### config.mk
export PLATFORM = ihp-sg13g2
export DESIGN_NAME = cpu_run_ctrl
export DESIGN_NICKNAME = d
export VERILOG_FILES = /design/src/rtl/cpu_run_ctrl.sv
export SDC_FILE = /design/constraint.sdc
export NUM_CORES = 1
export LEC_CHECK = 0
export CORE_UTILIZATION = 55
export DETAILED_ROUTE_END_ITERATION = 10
export DONT_BUFFER_PORTS = 1
export PLACE_DENSITY = 0.83
export SLEW_MARGIN = 5
export SYNTH_ARGS = -nofsm -noshare
export SYNTH_HDL_FRONTEND = slang
export SYNTH_SLANG_ARGS = --single-unit
### constraint.sdc
create_clock -name clk -period 2.7 [get_ports clk]
set_input_delay 0.54 -clock clk [delete_from_list [all_inputs] [get_ports clk]]
set_output_delay 0.54 -clock clk [all_outputs]
set_load 0.02 [all_outputs]
### src/rtl/cpu_run_ctrl.sv
// cpu_run_ctrl: run-control sequencer in front of the MIPS16 core.
// Holds the core in reset for RST_CYCLES after a start, then gates execution
// through cpu_en in run-N, free-run or single-step mode. It reports busy,
// done and the number of enabled cycles.
// Optional breakpoint support (bp_hit input, sticky bp_flag output) is
// compiled in when CPU_RUN_CTRL_BREAKPOINT_EN is defined.
module cpu_run_ctrl #(
  parameter int CNT_W          = 16,
  parameter int RST_CYCLES     = 1,
  parameter int DEFAULT_CYCLES = 5
) (
  input  logic             clk,
  input  logic             rst,
  input  logic             start,
  input  logic [1:0]       mode,
  input  logic [CNT_W-1:0] cycles,
  input  logic             step,
  input  logic             halt,
`ifdef CPU_RUN_CTRL_BREAKPOINT_EN
  input  logic             bp_hit,
  output logic             bp_flag,
`endif
  output logic             cpu_rst,
  output logic             cpu_en,
  output logic             busy,
  output logic             done,
  output logic [CNT_W-1:0] cycle_count
);

  typedef enum logic [2:0] {
    ST_IDLE,
    ST_RESET,
    ST_RUN,
    ST_STEP,
    ST_DONE
  } state_t;

  localparam logic [1:0] MODE_FREE = 2'b01;
  localparam logic [1:0] MODE_STEP = 2'b10;

  localparam int RST_W = $clog2(RST_CYCLES + 1);
  localparam logic [RST_W-1:0] RST_LAST      = RST_W'(RST_CYCLES - 1);
  localparam logic [CNT_W-1:0] DEFAULT_LIMIT = CNT_W'(DEFAULT_CYCLES);
  localparam logic [CNT_W-1:0] CNT_MAX       = '1;

  state_t           state_q, state_d;
  logic [1:0]       mode_q, mode_d;
  logic [CNT_W-1:0] limit_q, limit_d;
  logic [RST_W-1:0] rst_cnt_q, rst_cnt_d;
  logic [CNT_W-1:0] cnt_q, cnt_d;
  logic             cpu_rst_q, cpu_rst_d;
  logic             cpu_en_q, cpu_en_d;
  logic             busy_q, busy_d;
  logic             done_q, done_d;
  logic             stop_req;
  logic             term_hit;
`ifdef CPU_RUN_CTRL_BREAKPOINT_EN
  logic             bp_flag_q, bp_flag_d;
  logic             bp_stop;
`endif

  // Next-state, latched-configuration and registered-output computation
  always_comb begin
    state_d   = state_q;
    mode_d    = mode_q;
    limit_d   = limit_q;
    rst_cnt_d = rst_cnt_q;
    cnt_d     = cnt_q;
    cpu_en_d  = 1'b0;

`ifdef CPU_RUN_CTRL_BREAKPOINT_EN
    bp_flag_d = bp_flag_q;
    bp_stop   = bp_hit && cpu_en_q && ((state_q == ST_RUN) || (state_q == ST_STEP));
    stop_req  = halt || bp_stop;
`else
    stop_req  = halt;
`endif

    // Every edge the core actually advances on is counted; the count
    // saturates rather than wrapping in long free runs.
    if (cpu_en_q && (cnt_q != CNT_MAX)) begin
      cnt_d = cnt_q + 1'b1;
    end

    // Terminal count: this enabled edge is the last one of a run-N run.
    term_hit = (mode_q != MODE_FREE) && cpu_en_q && (cnt_q == (limit_q - 1'b1));

    case (state_q)
      ST_IDLE, ST_DONE: begin
        if (start) begin
          state_d   = ST_RESET;
          mode_d    = mode;
          limit_d   = (cycles == '0) ? DEFAULT_LIMIT : cycles;
          rst_cnt_d = '0;
          cnt_d     = '0;
`ifdef CPU_RUN_CTRL_BREAKPOINT_EN
          bp_flag_d = 1'b0;
`endif
        end
      end

      ST_RESET: begin
        if (stop_req) begin
          state_d = ST_DONE;
        end else if (rst_cnt_q == RST_LAST) begin
          state_d  = (mode_q == MODE_STEP) ? ST_STEP : ST_RUN;
          cpu_en_d = (mode_q != MODE_STEP);
        end else begin
          rst_cnt_d = rst_cnt_q + 1'b1;
        end
      end

      ST_RUN: begin
        if (stop_req || term_hit) begin
          state_d = ST_DONE;
        end else begin
          cpu_en_d = 1'b1;
        end
      end

      ST_STEP: begin
        if (stop_req) begin
          state_d = ST_DONE;
        end else if (step && !cpu_en_q) begin
          cpu_en_d = 1'b1;
        end
      end

      default: begin
        state_d = ST_IDLE;
      end
    endcase

`ifdef CPU_RUN_CTRL_BREAKPOINT_EN
    if (bp_stop) begin
      bp_flag_d = 1'b1;
    end
`endif

    // Status outputs follow the state being entered so they stay registered.
    cpu_rst_d = (state_d == ST_IDLE) || (state_d == ST_RESET);
    busy_d    = (state_d == ST_RESET) || (state_d == ST_RUN) || (state_d == ST_STEP);
    done_d    = (state_d == ST_DONE);
  end

  // State, configuration and output registers with asynchronous reset to IDLE
  always_ff @(posedge clk or negedge rst) begin
    if (!rst) begin
      state_q   <= ST_IDLE;
      mode_q    <= 2'b00;
      limit_q   <= DEFAULT_LIMIT;
      rst_cnt_q <= '0;
      cnt_q     <= '0;
      cpu_rst_q <= 1'b1;
      cpu_en_q  <= 1'b0;
      busy_q    <= 1'b0;
      done_q    <= 1'b0;
`ifdef CPU_RUN_CTRL_BREAKPOINT_EN
      bp_flag_q <= 1'b0;
`endif
    end else begin
      state_q   <= state_d;
      mode_q    <= mode_d;
      limit_q   <= limit_d;
      rst_cnt_q <= rst_cnt_d;
      cnt_q     <= cnt_d;
      cpu_rst_q <= cpu_rst_d;
      cpu_en_q  <= cpu_en_d;
      busy_q    <= busy_d;
      done_q    <= done_d;
`ifdef CPU_RUN_CTRL_BREAKPOINT_EN
      bp_flag_q <= bp_flag_d;
`endif
    end
  end

  assign cpu_rst     = cpu_rst_q;
  assign cpu_en      = cpu_en_q;
  assign busy        = busy_q;
  assign done        = done_q;
  assign cycle_count = cnt_q;
`ifdef CPU_RUN_CTRL_BREAKPOINT_EN
  assign bp_flag     = bp_flag_q;
`endif

endmodule

==> metrics.cfg <==
[clock_network]
insertion_delay_ns=0.22
holdBufCountCts=0
clock_sinks=40
cts_max_path_buffers=2
cts-root-buf=buf_4
postCtsSetupBuffers=0
htreeDepth=3
cts_resized=0
cts_buffers=9
clk_pin_slew_ns=0.04
tritoncts=done

[power]
power_density_nw_per_um2=454
leakagePower_nw=198
peakVddDrop_v=0.00359

[setup_path]
cp_max_fo=7
cp_num_buf_inv=0
rr_endpoint=done
cp.required_ns=2.80
r2r_cells=7
critPathKind=reg2reg
slowest_stage=nand4_1
crit_arrival_ns=1.83
critical-path-top-delay-family=simple AND/OR/NAND/NOR gates
r2r_setup_slack_ns=0.98
cp-end-kind=register
reg2reg_from=limit_q[5]
cp-start-kind=register
max_stage_delay_ns=0.26
worstPathCellList=nor4_2, nand4_1, nor3_2, mux2_1, mux2_1, nor4_2, a21o_1

[global_routing]
grt_pass1_vias=1586
grt_util_all_layers=0.0668
antenna_found_initial=0
grt_pass1_wl_mm=10.5
grt_max_degree=41
gr-total-overflow=0

[yosys]
synthFlopType=dfrbpq_1
synth_top_cells_by_area=dfrbpq_1 (49%), mux2_1 (9.0%), xnor2_1 (6.1%), xor2_1 (4.3%), nor2_1 (4.1%)
synth_compound_area_frac=0.0495
synthMuxAreaShare=0.0949
synth_comb_area_leader=simple AND/OR/NAND/NOR gates
synth_top_area_frac=0.486
synth_top_area_cell=dfrbpq_1
yosysSeqAreaShare=0.486
yosysMostFrequentCell=dfrbpq_1
yosysWarnings=1
syn_nets=250
synth_xor_area_frac=0.104
netlist_area_um2=4040
syn_avg_cell_area_um2=17.8
yosys-top-cells-count=dfrbpq_1 (40), nor2_1 (23), mux2_1 (20)
yosys_register_bits=40
synth-simple-area-share=0.249
synth_cell_types=31
synth_cells=227

[cells_and_area]
area_growth_pct=3.60
fin_area_um2=4180
nFillCells=367
fin_nets=263
diodes=0
postLayoutCoreUtil=0.592
drive_gt1_frac=0.0714

[drt]
vias=1524
ant_nets=0
drt_iter0_drc=72
wl_per_cell_um=27.3
vias_per_cell=6.40
firstDrtPassIters=4
route.detailed.drc=0
drt_wl_total_mm=6.50

[timing]
hold_viol_final=0
drv_fanout=0
tightest_slew_ns=0.377
final.min_clock_period_ns=1.72
relSlewSlack=0.850
fin_worst_skew_ns=0.00508
finalSetupTns_ns=0
fmax_mhz=580
slew_viol_final=0
timing.final.crit_share=0.638
setup_viol=0
rsz0062_at_grt=no
hold_slack_ns=0.333

[placed_design]
place_hpwl_mm=5.19
numPortBuffers=0
gp_congestion=0.510
place_area_um2=4050

[min_path]
holdCritPathClass=reg2reg
worstHoldEndpoint=mode_q[1]
min_from=mode_q[1]
holdPathStages=1

[die]
rows=22
die_x_um=121
dieArea_um2=14600
start_util=0.571
taps=0
ios=43
core_um2=7070
die_h_um=121

[run]
cap_violations=0

[outcome]
outcome=finished, final reports clean

routing by layer:
metal,global-route usage,share of wire,wire length (um)
Metal3,0.112,0.45,2920
Metal5,0,0,0
Metal4,0,0.023,148
Metal2,0.161,0.53,3440
logic make-up after synthesis:
| group | after synthesis |
|---|---|
| flops | 40 |
| buf+inv | 11 |
| mux | 21 |
| xor+xnor | 29 |
| simple gates | 106 |
| compound gates | 20 |
final cells by class:
class                   instances  area (um2)  share of cell area
inverters                       7        38.1             0.00911
multi-input cells             176        2010               0.480
flip-flops and latches         40        1960               0.469
repair buffers                  6        43.5              0.0104
clock buffers                   9         131              0.0313
cell usage in the layout (no fill, tap or decap):
cell and n:
or4_1 1, buf_4 9, and2_1 4, nor2_1 23, a21oi_1 4, mux2_2 1
nor3_2 2, and3_1 1, or3_1 1, xor2_1 12, inv_1 7, mux2_1 20
nand3_1 11, buf_1 6, or2_1 3, nor2_2 1, o21ai_1 11, a21o_1 3
nor4_1 6, or3_2 1, nand2_1 16, nand3b_1 8, a22oi_1 1, nor3_1 7
dfrbpq_1 40, nor2b_1 8, nand2b_1 4, xnor2_1 17, nand4_1 6, nor2b_2 1
nor4_2 2, a221oi_1 1
per-stage QoR:
stage / setup slack, ns / instances / power, W
finish: 0.976 / 238 / 0.00190
global route: 0.816 / 238 / 0.00200
CTS: 0.967 / 238 / 0.00191
detailed placement: 0.989 / 229 / 0.00167
global placement: 1.09 / 229 / 0.00165
floorplan: 1.18 / 227 / 0.00157
power by group:
part	switching, W	total (W)	internal [W]
clock	0.000120	0.000242	0.000122
combinational	0.000189	0.000442	0.000253
sequential	0.000157	0.00121	0.00106
registers in the layout, indices dropped and copies added (netlist names):
register	cells
busy	1
cpu_en	1
cpu_rst	1
cycle_count	16
done	1
limit_q	16
mode_q	2
state_q	2
how the worst max path moves through the flow:
stage	from	to	slack [ns]	depth (start not counted)
floorplan	limit_q[5]	done	1.18	7
global placement	limit_q[5]	done	1.09	7
detailed placement	limit_q[5]	done	0.99	7
CTS	limit_q[5]	done	0.97	7
global route	limit_q[5]	done	0.82	7
finish	limit_q[5]	done	0.98	7
(Power assumes the default switching activity.)
